$ cat config.mk
export PLATFORM = asap7
export DESIGN_NAME = instruction_issue
export DESIGN_NICKNAME = d
export VERILOG_FILES = /design/src/rtl/instruction_issue.sv
export SDC_FILE = /design/constraint.sdc
export NUM_CORES = 1
export LEC_CHECK = 0
export ABC_CLOCK_PERIOD_IN_PS = 590
export BUFFER_PORTS_ARGS = -buffer_cell BUFx2_ASAP7_75t_R
export CORE_ASPECT_RATIO = 0.7
export CORE_MARGIN = 2
export CORE_UTILIZATION = 62
export CORNER = WC
export DETAILED_ROUTE_END_ITERATION = 8
export GPL_TIMING_DRIVEN = 0
export PLACE_DENSITY = 0.86
export SETUP_SLACK_MARGIN = 40.0
export SLEW_MARGIN = 20
export SYNTH_ARGS = -nofsm -noshare
export SYNTH_HDL_FRONTEND = slang
export SYNTH_SLANG_ARGS = --single-unit
$ cat constraint.sdc
# times in ps, capacitances in fF
create_clock -name clock -period 590 [get_ports clock]
set_input_delay 0 -clock clock [delete_from_list [all_inputs] [get_ports clock]]
set_output_delay 0 -clock clock [all_outputs]
set_load 2 [all_outputs]
$ cat src/rtl/instruction_issue.sv
// Issue stage for the add_subtract ALU: decodes 8-bit instructions, drives the ALU
// operands, waits out the ALU latency and writes the result back into a 4-entry register file.
module instruction_issue #(
    parameter int WIDTH   = 4,
    parameter int NREGS   = 4,
    parameter int ALU_LAT = 1
) (
    input  logic             clock,
    input  logic             reset,
    input  logic             instr_valid,
    input  logic [7:0]       instr,
    output logic             instr_ready,
    output logic [3:0]       alu_op,
    output logic [WIDTH-1:0] alu_a,
    output logic [WIDTH-1:0] alu_b,
    input  logic [WIDTH-1:0] alu_result,
    input  logic [1:0]       rd_sel,
    output logic [WIDTH-1:0] rd_data,
    output logic             busy,
    output logic             done
);

    localparam logic [3:0] OP_NOP = 4'b0000;
    localparam logic [3:0] OP_LDI = 4'b1111;
    localparam logic [2:0] LAT    = 3'(ALU_LAT);

    typedef enum logic [1:0] {
        IDLE = 2'd0,
        WAIT = 2'd1,
        WB   = 2'd2
    } state_t;

    state_t           state, state_next;
    logic [2:0]       cnt, cnt_next;
    logic [1:0]       wb_addr, wb_addr_next;
    logic [WIDTH-1:0] regs [NREGS];

    logic             ready_next, busy_next, done_next;
    logic [3:0]       op_next;
    logic [WIDTH-1:0] a_next, b_next;

    logic             wr_en;
    logic [1:0]       wr_addr;
    logic [WIDTH-1:0] wr_data;

    logic [3:0]       dec_op;
    logic [1:0]       dec_rd, dec_rs;
    logic             accept;

    // Handshake: an instruction transfers on a rising edge where instr_valid and
    // instr_ready are both 1; the source holds instr stable until then. instr_ready
    // is registered and only ever high in IDLE, so there is no combinational path
    // from instr_valid back to instr_ready.
    assign accept  = instr_valid && instr_ready;
    assign dec_op  = instr[7:4];
    assign dec_rd  = instr[3:2];
    assign dec_rs  = instr[1:0];
    assign rd_data = regs[rd_sel];

    always_comb begin
        state_next   = state;
        cnt_next     = cnt;
        wb_addr_next = wb_addr;
        ready_next   = instr_ready;
        busy_next    = busy;
        done_next    = 1'b0;
        op_next      = alu_op;
        a_next       = alu_a;
        b_next       = alu_b;
        wr_en        = 1'b0;
        wr_addr      = dec_rd;
        wr_data      = '0;

        case (state)
            IDLE: begin
                ready_next = 1'b1;
                if (accept) begin
                    if (dec_op == OP_NOP) begin
                        done_next = 1'b1;
                    end else if (dec_op == OP_LDI) begin
                        done_next = 1'b1;
                        wr_en     = 1'b1;
                        wr_addr   = dec_rd;
                        wr_data   = {{(WIDTH-2){1'b0}}, dec_rs};
                    end else begin
                        // Both operands are sampled before any write, so rd==rs reads the old value.
                        op_next      = dec_op;
                        a_next       = regs[dec_rd];
                        b_next       = regs[dec_rs];
                        wb_addr_next = dec_rd;
                        ready_next   = 1'b0;
                        busy_next    = 1'b1;
                        cnt_next     = LAT;
                        state_next   = WAIT;
                    end
                end
            end
            WAIT: begin
                cnt_next = cnt - 3'd1;
                if (cnt == 3'd1) begin
                    state_next = WB;
                end
            end
            WB: begin
                wr_en      = 1'b1;
                wr_addr    = wb_addr;
                wr_data    = alu_result;
                op_next    = 4'b0000;
                busy_next  = 1'b0;
                ready_next = 1'b1;
                done_next  = 1'b1;
                state_next = IDLE;
            end
            default: begin
                state_next = IDLE;
            end
        endcase
    end

    always_ff @(posedge clock or posedge reset) begin
        if (reset) begin
            state       <= IDLE;
            cnt         <= '0;
            wb_addr     <= '0;
            instr_ready <= 1'b0;
            busy        <= 1'b0;
            done        <= 1'b0;
            alu_op      <= '0;
            alu_a       <= '0;
            alu_b       <= '0;
            for (int i = 0; i < NREGS; i++) begin
                regs[i] <= '0;
            end
        end else begin
            state       <= state_next;
            cnt         <= cnt_next;
            wb_addr     <= wb_addr_next;
            instr_ready <= ready_next;
            busy        <= busy_next;
            done        <= done_next;
            alu_op      <= op_next;
            alu_a       <= a_next;
            alu_b       <= b_next;
            if (wr_en) begin
                regs[wr_addr] <= wr_data;
            end
        end
    end

endmodule

== Word-level counts from Yosys, hierarchy flattened ==
Cells that the tools add are included.

* Flip-flop bits (word level): 38
* Bits in latches: 0
* RAM bits: 0
* ROM bits: 0
* Input bits: 17
* Output and inout port bits: 19
* Word-level logic and storage cells: 86
* Memories kept: 0

* $add $sub $neg: 1
* Multipliers: 0
* Divide/modulo/power cells: 0
* $lt $le $gt $ge: 5
* Equality and inequality tests: 8
* Shift-type cells: 0
* Multiplexer cells: 43
* Bitwise logic cells: 6
* Reductions and logical operators: 10

{| class="wikitable"
|+ Operators with widths
! operator !! count
|-
| $mux W4 || 10
|-
| $bmux W4 S2 || 3
|-
| $bwmux W16 || 1
|-
| $mux W2 || 8
|-
| $pmux W4 S2 || 2
|-
| $reduce_and A4 Y1 || 4
|-
| $ge A3 B3 Y1 const B || 4
|-
| $not A2 Y3 || 4
|-
| $mux W1 || 9
|-
| $mux W3 || 3
|-
| $demux W4 S2 || 1
|-
| $ne A2 B2 Y1 const B || 4
|-
| $pmux W1 S2 || 4
|-
| $pmux W3 S2 || 1
|-
| $eq A4 B4 Y1 const B || 1
|-
| $logic_not A4 Y1 || 1
|-
| $pmux W2 S2 || 1
|-
| $reduce_bool A2 Y1 || 2
|-
| $eq A3 B1 Y1 const B || 1
|-
| $lt A3 B1 Y1 const B || 1
|-
| $sub A3 B1 Y3 const B || 1
|-
| $eq A2 B1 Y1 const B || 1
|-
| $eq A2 B2 Y1 const B || 1
|-
| $logic_and A1 B1 Y1 || 2
|-
| other kinds (2) || 3
|}

== Logic depth before layout (Yosys ltp) ==
Gate-level depths: netlist of the first run.

* Depth in word-level cells: 8
* Depth in mapped cells: 7
* Mapped depth without buffers: 5

== Least setup slack after synthesis of the first run ==
Ideal clock, no wire load.

* Kind: register to register
* Start: register instr_ready
* End: register alu_a[0]
* Library setup time: 34.1 ps
* Arrival time: 351.0 ps
* Required time: 555.9 ps
* Path slack: 204.8 ps
* Stages on the path, launching flop included: 6
* Path buffers: 1
* Clock period less this slack: 385.2 ps
* Path through: DFFASRHQNx1 > INVx2 > AND3x1 > AND3x1 > BUFx2 > OA21x2

* Word-level cells in the longest chain between the ends: 2

{| class="wikitable"
|+ Ends and longest elaborated chain
! item !! RTL line !! source
|-
| start: declaration || 12 || <nowiki>output logic instr_ready,</nowiki>
|-
| start signal: assignment || 138 || <nowiki>instr_ready <= ready_next;</nowiki>
|-
| $logic_and A1 B1 Y1 || 54 || <nowiki>assign accept = instr_valid && instr_ready;</nowiki>
|-
| $reduce_and A4 Y1 (no source line) || n/a ||
|-
| end signal: assignment || 142 || <nowiki>alu_a <= a_next;</nowiki>
|-
| end: declaration || 14 || <nowiki>output logic [WIDTH-1:0] alu_a,</nowiki>
|}

Every way passes these cells.
A chain may end at the register's enable or synchronous reset.

== Final worst setup path of the first run ==
* Start: register state[0]
* End: register regs[10] in the netlist's numbering

* Word-level cells in the longest chain between the ends: 8
* Elaborated cells on any way between the ends: 12
* Those cells by class: order compare (2); eq/ne (1); mux (6); bitwise (1); reduce/logical (2)

{| class="wikitable"
|+ Ends and longest elaborated chain
! item !! RTL line !! source
|-
| start: declaration || 33 || <nowiki>state_t state, state_next;</nowiki>
|-
| start signal: assignment || 135 || <nowiki>state <= state_next;</nowiki>
|-
| $eq A2 B2 Y1 || 74 || <nowiki>case (state)</nowiki>
|-
| $mux W2 || n/a ||
|-
| $not A2 Y3 (implied by the code) || 145 || <nowiki>regs[wr_addr] <= wr_data;</nowiki>
|-
| $ge A3 B3 Y1 (implied by the code) or $lt A3 B1 Y1 (tied branches) || 145 ||
|-
| $logic_and A1 B1 Y1 (implied by the code) || 145 ||
|-
| $mux W4 (implied by the code) || 145 ||
|-
| $demux W4 S2 || 145 ||
|-
| $bwmux W16 || 145 ||
|-
| end signal: indexed assignment || 145 ||
|-
| end: declaration || 36 || <nowiki>logic [WIDTH-1:0] regs [NREGS];</nowiki>
|}

Parallel ways exist; a longest one is shown, timed or not.

==> results.yml, run 1 <==
detailed_routing:
  first_pass_iters: 4
  drt-initial-drc-count: 80
  wl_per_cell_um: 1.85
  num_vias: 2719
  wl_um: 733
  drc_errors: 0
  vias_per_cell: 6.85
  drtAntennaViolNets: 0
clock_tree:
  hold_buffers: 13
  post-cts-setup-buffer-count: 0
  cts_buffers: 5
  cts_sinks: 38
  clk_latency_ps: 79
  cts-root-buf: "BUFx2"
  cts_tree: "done"
  clockBufferDepth: 2
  cts-resized-gates: 0
  clk_pin_slew_ps: 50
  h-tree-depth: 2
finish:
  areaGrowthSynthToFinish_pct: 22.5
  nets: 369
  drive_gt1_share_pct: 41.1
  antennaDiodeCount: 0
timing:
  fin_crit_sh_pct: 72.7
  final_hold_viol_count: 0
  period_minus_slack_ps: 429
  tns_ps: 0
  fmax_mhz: 2330
  tightestPinTransition_ps: 92.5
  rsz0062_at_grt: "false"
  drv_slew: 0
  max_slew_margin_pct: 71.1
  clock_skew_ps: 6.99
  setup_viol: 0
global_route:
  grt_overflow: 0
  grt_max_degree: 17
  grt_pass1_vias: 2515
  grt_pass1_wl_um: 1170
  track_usage_pct: 6.99
pwr:
  p_int_mw: 0.204
  p_clk_share_pct: 11.2
  p_seq_share_pct: 37.3
  combPwrFrac_pct: 51.5
  swShare_pct: 36.7
  power.switching_mw: 0.119
  power_mw: 0.323
  max-vdd-ir-drop_uv: 3160
  p_leak_nw: 399
  power.density_mw_per_mm2: 7850
status:
  status: "completed"
die:
  ios: 36
  die_x_um: 12.8
  fp.dieH_um: 10.2
  start_util_pct: 64.7
  die-area_um2: 130
  core_area_um2: 52.0
  rows: 22
synth:
  synthesis.area_um2: 33.6
  synth_top_area_share_pct: 42.8
  yosys_warnings: 1
  ys_types: 25
  yosys.area.top_type: "DFFASRHQNx1"
  syn_inst: 259
  synth.most_common_cell: "INVx1"
  synth-async-reset-ratio_pct: 100
  synth_ff_type: "DFFASRHQNx1"
  ys_top_cells_by_count: "INVx1, DFFASRHQNx1, OA211x2"
  yosysSeqAreaShare_pct: 42.8
  avgSynthCellArea_um2: 0.130
  synthTopCellsByArea: "DFFASRHQNx1, OA211x2, NAND2x1"
  synth-seq-cells: 38
worst_setup_path:
  r2r_setup_slack_ps: 161
  ff2ff_path_depth: 6
  crit_cells: 6
  timing.rr.end: "regs[10]"
  critPathSlowestCell: "DFFASRHQNx1"
  path_cells: "INVx1 -> OA211x2 -> OA211x2 -> INVx1 -> AO32x1 -> BUFx2"
  critPathKind: "flop to flop"
  endpoint: "regs[10]"
  critPathRequiredTime_ps: 642
  crit_family: "compound AO/OA/AOI/OAI gates"
  cp_max_fo: 7
  max_stage_delay_ps: 125
  critical_path.startpoint_type: "flop"
  cp-startpoint: "state[0]"
  r2r-start: "state[0]"
  critical_path_buf_inv_count: 3
  arrival_ps: 481
  critPathCaptureType: "flop"
place:
  hpwl_um: 579
  globalplace.congestion: 0.588
  io_buffers: 32
hold_path:
  hp-class: "input pin to flop"
  hold_depth: 3
flow_run:
  max_cap_violations: 0
[worst min-delay path by stage]
stage	start	end	slack, ps
finish	instr[0]	regs[4]	5
global placement	alu_result[2]	regs[2]	73
global route	instr[0]	regs[4]	1
floorplan	rd_sel[0]	rd_data[0]	32
CTS	instr[0]	regs[4]	4
detailed placement	reset	alu_a[1]	16
[power groups by stage]
stage | clock [mW] | sequential, mW | combinational, mW
floorplan | 0 | 0.119 | 0.132
global placement | 0 | 0.122 | 0.162
detailed placement | 0 | 0.122 | 0.164
CTS | 0.0367 | 0.120 | 0.167
global route | 0.0388 | 0.122 | 0.175
finish | 0.0364 | 0.121 | 0.167
[state kept, by name (all words and copies together), names as in the netlist]
name,count
regs,16
cnt,3
state,2
alu_a,4
busy,1
done,1
alu_b,4
instr_ready,1
alu_op,4
wb_addr,2
[cell families (layout without fill, tap and decap cells)]
| group | Yosys count | in the layout | share of synthesized area [%] |
|---|---|---|---|
| AO/OA/AOI/OAI | 83 | 83 | 26.5 |
| AND/OR/NAND/NOR | 71 | 71 | 19.1 |
| buffers and inverters | 65 | 122 | 10.9 |
| flip-flops | 38 | 38 | 42.8 |
| other | 1 | 38 | 0.130 |
| XOR/XNOR | 1 | 1 | 0.477 |
[worst min-delay path: stages]
cell and delay, ps:
BUFx2 32, AO32x1 47, AO21x1 34
[per-stage QoR]
| stage | hold slack [ps] | cells | worst slack [ps] | instance area, um^2 | util, % |
|---|---|---|---|---|---|
| after floorplan | 32.2 | 296 | 205 | 35.2 | - |
| after global placement | 72.7 | 372 | 180 | 38.9 | 74.8 |
| after detailed placement | 16.3 | 374 | 175 | 39.3 | 75.6 |
| after CTS | 3.66 | 395 | 165 | 41.0 | 79.0 |
| after global routing | 1.02 | 397 | 153 | 41.2 | 79.3 |
| final | 4.57 | 397 | 161 | 41.2 | 79.3 |
[area by class of cell]
| cell class | count | area, um^2 |
|---|---|---|
| timing repair buffer | 49 | 3.83 |
| tie | 38 | 1.66 |
| fill | 274 | 10.8 |
| buffer | 23 | 1.81 |
| inverter | 42 | 1.88 |
| tap | 44 | 1.28 |
| clock buffer | 8 | 0.816 |
| sequential | 38 | 14.4 |
| multi-input combinational | 155 | 15.5 |
[layer usage]
metal	track usage, %	vias to the layer above	wire (um)
M1	-	1024	-
M2	15.1	1403	244
M3	14.1	250	347
M4	2.43	42	101
M5	2.33	0	39
M6	0.0469	0	0
M7	0.0926	-	0
[layout by cell type (no fill, tap or decap), types with 2 or more instances in the layout]
cell type    count
AND2x2          13
AND3x1           5
AO32x1          10
AO21x1          24
NAND2x1         26
OA211x2         32
BUFx10           3
OR2x2            2
INVx1           39
AND4x1           5
TIEHIx1         38
BUFx2           73
OR3x1            9
AOI21x1          4
INVx2            3
NOR2x1           8
DFFASRHQNx1     38
OA21x2          12
No activity file was read; power rests on OpenSTA's default activity.
==> inputs of run 2 (changes only) <==
--- a/config.mk
+++ b/config.mk
@@ -5,15 +5,16 @@
 export SDC_FILE = /design/constraint.sdc
 export NUM_CORES = 1
 export LEC_CHECK = 0
-export ABC_CLOCK_PERIOD_IN_PS = 590
+export ABC_AREA = 1
+export ABC_CLOCK_PERIOD_IN_PS = 427
 export BUFFER_PORTS_ARGS = -buffer_cell BUFx2_ASAP7_75t_R
 export CORE_ASPECT_RATIO = 0.7
 export CORE_MARGIN = 2
-export CORE_UTILIZATION = 62
+export CORE_UTILIZATION = 59
 export CORNER = WC
 export DETAILED_ROUTE_END_ITERATION = 8
 export GPL_TIMING_DRIVEN = 0
-export PLACE_DENSITY = 0.86
+export PLACE_DENSITY = 0.82
 export SETUP_SLACK_MARGIN = 40.0
 export SLEW_MARGIN = 20
 export SYNTH_ARGS = -nofsm -noshare
==> constraint.sdc (replaced) <==
# times in ps, capacitances in fF
create_clock -name clock -period 427 [get_ports clock]
set_input_delay 0 -clock clock [delete_from_list [all_inputs] [get_ports clock]]
set_output_delay 0 -clock clock [all_outputs]
set_load 2 [all_outputs]
==> results.yml, run 2 <==
finish:
  antennaDiodeCount: 0
  design_area_um2: 47.3
  areaGrowthSynthToFinish_pct: 25.7
  drive_gt1_share_pct: 30.3
  nFillCells: 311
  final_cells: 457
  top_register: "regs"
  layout_commonest_cell: "BUFx2"
  largest_reg_flops: 16
  nets: 425
  final_core_util_pct: 77.3
  final_cell_mix: "BUFx2, INVx1, OAI21x1"
worst_setup_path:
  cp-startpoint: "state[0]"
  r2r_setup_slack_ps: 54
  critPathCaptureType: "flop"
  r2r-start: "state[0]"
  critPathRequiredTime_ps: 484
  critPathSlowestCell: "DFFASRHQNx1"
  cp_max_fo: 10
  max_stage_delay_ps: 101
  timing.rr.end: "cnt[1]"
  critPathKind: "flop to flop"
  crit_path_frequent_cell: "NAND2x2"
  arrival_ps: 431
  path_cells: "BUFx6f -> AND2x2 -> NAND2x2 -> NOR2x2 -> NAND2x2 -> BUFx12f -> OA21x2"
  ff2ff_path_depth: 7
  critical_path.startpoint_type: "flop"
global_route:
  grt_max_degree: 17
  grt_pass1_vias: 2617
  grt_overflow: 0
  grt_pass1_wl_um: 1280
  track_usage_pct: 6.91
synth:
  yosys_warnings: 1
  avgSynthCellArea_um2: 0.129
  syn_inst: 292
  synth-seq-cells: 38
  synthTopCellsByArea: "DFFASRHQNx1, OAI21x1, NAND2x1"
  yosysSeqAreaShare_pct: 38.3
  synthesis.area_um2: 37.6
  yosys.area.top_type: "DFFASRHQNx1"
  synth-async-reset-ratio_pct: 100
  synth.most_common_cell: "INVx1"
  ys_top_cells_by_count: "INVx1, OAI21x1, DFFASRHQNx1"
  ys_types: 23
  synth_ff_type: "DFFASRHQNx1"
  synth_top_area_share_pct: 38.3
timing:
  final_hold_viol_count: 0
  max_slew_margin_pct: 72.7
  fin_crit_sh_pct: 87.5
  tightestPinTransition_ps: 87.5
  drv_slew: 0
  tns_ps: 0
  fmax_mhz: 2680
  setup_slack_ps: 53.5
  rsz0062_at_grt: "false"
  setup_viol: 0
  clock_skew_ps: 5.60
  fin_hold_ws_ps: 2.33
  period_minus_slack_ps: 373
detailed_routing:
  first_pass_iters: 4
  drc_errors: 0
  wl_per_cell_um: 1.77
  drtAntennaViolNets: 0
  highest_layer: "M5"
  num_vias: 2957
  m2_length_um: 302
  wl_m4_um: 100
  wl_m3_um: 376
  wl_um: 808
  drt-initial-drc-count: 39
  vias_per_cell: 6.47
status:
  status: "completed"
clock_tree:
  h-tree-depth: 2
  clk_latency_ps: 77
  cts-resized-gates: 0
  cts_sinks: 38
  clockBufferDepth: 2
  clk_pin_slew_ps: 57
  cts_buffers: 5
  cts_tree: "done"
  cts-root-buf: "BUFx2"
die:
  start_util_pct: 61.5
  rows: 24
  ios: 36
  core_area_um2: 61.2
  fp.dieH_um: 10.7
  die-area_um2: 145
  die_x_um: 13.5
flow_run:
  max_cap_violations: 0
place:
  io_buffers: 33
  hpwl_um: 623
  placedCellCount: 412
  post-place-ws_ps: 28.5
  globalplace.congestion: 0.568
  placed_cell_area_um2: 43.5
hold_path:
  hold_end: "alu_b[0]"
  hold_depth: 5
  min_from: "instr[1]"
  hp-class: "input pin to flop"
pwr:
  power_mw: 0.446
  p_leak_nw: 469
  max-vdd-ir-drop_uv: 2640
  power.density_mw_per_mm2: 9440
-- run 2: cell count changes after synthesis, moves of 8 or more --
cell	change
AO21x1	+11
AO32x1	-10
BUFx2	-16
INVx1	+10
NAND2x1	+10
NOR2x1	+15
OA211x2	-32
OA21x2	-9
OA22x2	+8
OAI21x1	+47
OR3x1	-8
-- run 2: cell families after synthesis --
group                     count (synthesis)  synth area share [%]
AOI/OAI and AO/OA                       105                  30.9
and+or+nand+nor                          85                  21.0
buffers and inverters                    62                  9.26
DFF                                      38                  38.3
xor gates and xnor gates                  1                 0.426
other                                     1                 0.116
-- run 2: worst max-delay path by stage --
stage,end,slack (ps),cells after the start
after global placement,cnt[1],30,7
after CTS,regs[9],47,9
final,cnt[1],54,7
after detailed placement,cnt[1],28,7
after floorplan,instr_ready,51,7
after global routing,regs[9],38,9
-- run 2: critical path, delay by kind of cell (launching register included) --
kind | cells | cell delay, ps
simple gates | 4 | 130
flops | 1 | 101
buf+inv | 2 | 81
compound gates | 1 | 35
-- run 2: layer usage --
metal  vias to the layer above  track usage (%)
M7                           -                0
M6                           0                0
M5                           0             1.53
M4                          32             2.02
M3                         210             13.0
M2                        1585             17.1
M1                        1130                -
-- run 2: timing repair --
action	in CTS	in global routing
endpoints found under the setup margin	10	12
endpoints found under the hold margin	68	4
pin swaps	1	1
setup buffers	3	8
hold buffers	25	1
-- run 2: cell type report --
type / count / area [um^2] / share of cell area, %
Clock buffer: 8 / 0.889 / 1.88
Timing Repair Buffer: 72 / 5.74 / 12.1
Buffer: 8 / 0.991 / 2.10
Tie cell: 38 / 1.66 / 3.51
Tap cell: 48 / 1.40 / 2.96
Multi-Input combinational cell: 191 / 19.7 / 41.7
Inverter: 54 / 2.51 / 5.30
Sequential cell: 38 / 14.4 / 30.4
-- run 2: power breakdown --
group          internal [mW]  total, mW  switching, mW
Sequential             0.127      0.155         0.0276
Combinational          0.104      0.238          0.134
Clock                 0.0278     0.0543         0.0265
==> inputs of run 3 (changes only) <==
--- a/config.mk
+++ b/config.mk
@@ -6,15 +6,15 @@
 export NUM_CORES = 1
 export LEC_CHECK = 0
 export ABC_AREA = 1
-export ABC_CLOCK_PERIOD_IN_PS = 427
+export ABC_CLOCK_PERIOD_IN_PS = 330
 export BUFFER_PORTS_ARGS = -buffer_cell BUFx2_ASAP7_75t_R
 export CORE_ASPECT_RATIO = 0.7
 export CORE_MARGIN = 2
-export CORE_UTILIZATION = 59
+export CORE_UTILIZATION = 53
 export CORNER = WC
 export DETAILED_ROUTE_END_ITERATION = 8
 export GPL_TIMING_DRIVEN = 0
-export PLACE_DENSITY = 0.82
+export PLACE_DENSITY = 0.78
 export SETUP_SLACK_MARGIN = 40.0
 export SLEW_MARGIN = 20
 export SYNTH_ARGS = -nofsm -noshare
==> constraint.sdc (replaced) <==
# times in ps, capacitances in fF
create_clock -name clock -period 330 [get_ports clock]
set_input_delay 33 -clock clock [delete_from_list [all_inputs] [get_ports clock]]
set_output_delay 33 -clock clock [all_outputs]
set_load 2 [all_outputs]
==> results.yml, run 3 (same netlist as run 2, synthesis figures left out) <==
status:
  violations: "negative setup slack"
  status: "finished with violations"
detailed_routing:
  drt-initial-drc-count: 55
  num_vias: 2980
  wl_um: 865
  vias_per_cell: 6.45
  wl_per_cell_um: 1.87
  drc_errors: 0
  first_pass_iters: 4
  drtAntennaViolNets: 0
global_route:
  grt_overflow: 0
  track_usage_pct: 6.79
  grt_pass1_vias: 2799
  grt_pass1_wl_um: 1380
  grt_max_degree: 15
worst_setup_path:
  critical_path.startpoint_type: "flop"
  cp_max_fo: 6
  critPathRequiredTime_ps: 381
  arrival_ps: 422
  critPathKind: "flop to flop"
  critPathCaptureType: "flop"
timing:
  fin_crit_sh_pct: 112
  fin_hold_ws_ps: 1.45
  clock_skew_ps: 6.91
  period_minus_slack_ps: 371
  final_hold_viol_count: 0
  rsz0062_at_grt: "true"
  tightestPinTransition_ps: 101
  setup_slack_ps: -40.9
  fmax_mhz: 2700
  setup_viol: 31
  drv_slew: 0
  max_slew_margin_pct: 68.3
pwr:
  power_mw: 0.641
  p_leak_nw: 539
  max-vdd-ir-drop_uv: 4030
  power.density_mw_per_mm2: 12900
clock_tree:
  clk_pin_slew_ps: 51
  cts_buffers: 5
  clk_latency_ps: 79
  clockBufferDepth: 2
  cts_sinks: 38
  h-tree-depth: 2
  cts_tree: "done"
  cts-root-buf: "BUFx2"
finish:
  design_area_um2: 49.8
  areaGrowthSynthToFinish_pct: 32.4
  largest_reg_flops: 16
  layout_commonest_cell: "BUFx2"
  drive_gt1_share_pct: 36.2
  top_register: "regs"
  antennaDiodeCount: 0
  final_cell_mix: "BUFx2, OAI21x1, INVx1"
  nets: 429
die:
  die-area_um2: 156
  start_util_pct: 55.8
  rows: 25
  core_area_um2: 67.4
  ios: 36
  die_x_um: 14.1
  fp.dieH_um: 11.1
place:
  placed_cell_area_um2: 43.6
  hpwl_um: 650
  post-place-ws_ps: -71.4
  io_buffers: 33
  globalplace.congestion: 0.592
flow_run:
  max_cap_violations: 0
hold_path:
  hp-class: "input pin to flop"
-- run 3: area by class of cell --
cell class                      count  area [um^2]
Tie cell                           38         1.66
Timing Repair Buffer               76         7.38
Multi-Input combinational cell    191         20.7
Inverter                           54         2.74
Fill cell                         344         17.6
Buffer                              8        0.991
Clock buffer                        7        0.510
Tap cell                           50         1.46
Sequential cell                    38         14.4
-- run 3: critical path: stages (launching register included) --
cell         delay (ps)
DFFASRHQNx1          97
BUFx6f               39
INVx6                14
NAND2x2              34
OAI21x1              45
NAND2x1              42
BUFx3                37
NOR2x2               16
OAI21x1              18
-- run 3: stage by stage --
step	TNS (ps)	std cells	utilization [%]
global placement	-1153	412	64.1
detailed placement	-1303	414	64.6
finish	-900	462	73.9
floorplan	-528	329	-
global route	-1230	462	73.9
CTS	-758	455	71.6
-- run 3: power by group --
part           switching (mW)  internal, mW  total (mW)
clock network          0.0333        0.0167      0.0500
registers              0.0314         0.164       0.196
logic                   0.207         0.188       0.396
-- run 3: worst paths after layout --
kind	cells past startpoint	endpoint	slack (ps)	startpoint
hold reg to reg	1	wb_addr[0]	93	wb_addr[0]
setup reg to reg	8	regs[3]	-41	state[1]
min in group asynchronous	4	alu_op[1]	18	reset
max in group asynchronous	6	regs[3]	172	reset
hold / removal	4	alu_op[1]	1	instr[4]
setup / recovery	8	regs[3]	-41	state[1]
-- run 3: repair_timing --
action,CTS,global route
pin swaps,14,10
cloned,1,0
endpoints found under the setup margin,39,46
setup buffers,30,5
hold buffers,3,2
endpoints found under the hold margin,14,2
resized for setup,40,27
-- run 3: metal layers --
metal	GRT usage (%)	part of all wire [%]	routed length (um)	vias to the layer above
M4	2.11	11	96	34
M5	1.62	3.5	30	0
M6	0	0	0	0
M1	-	-	-	1137
M2	16.2	38	329	1627
M7	0	0	0	-
M3	13.1	47	409	182
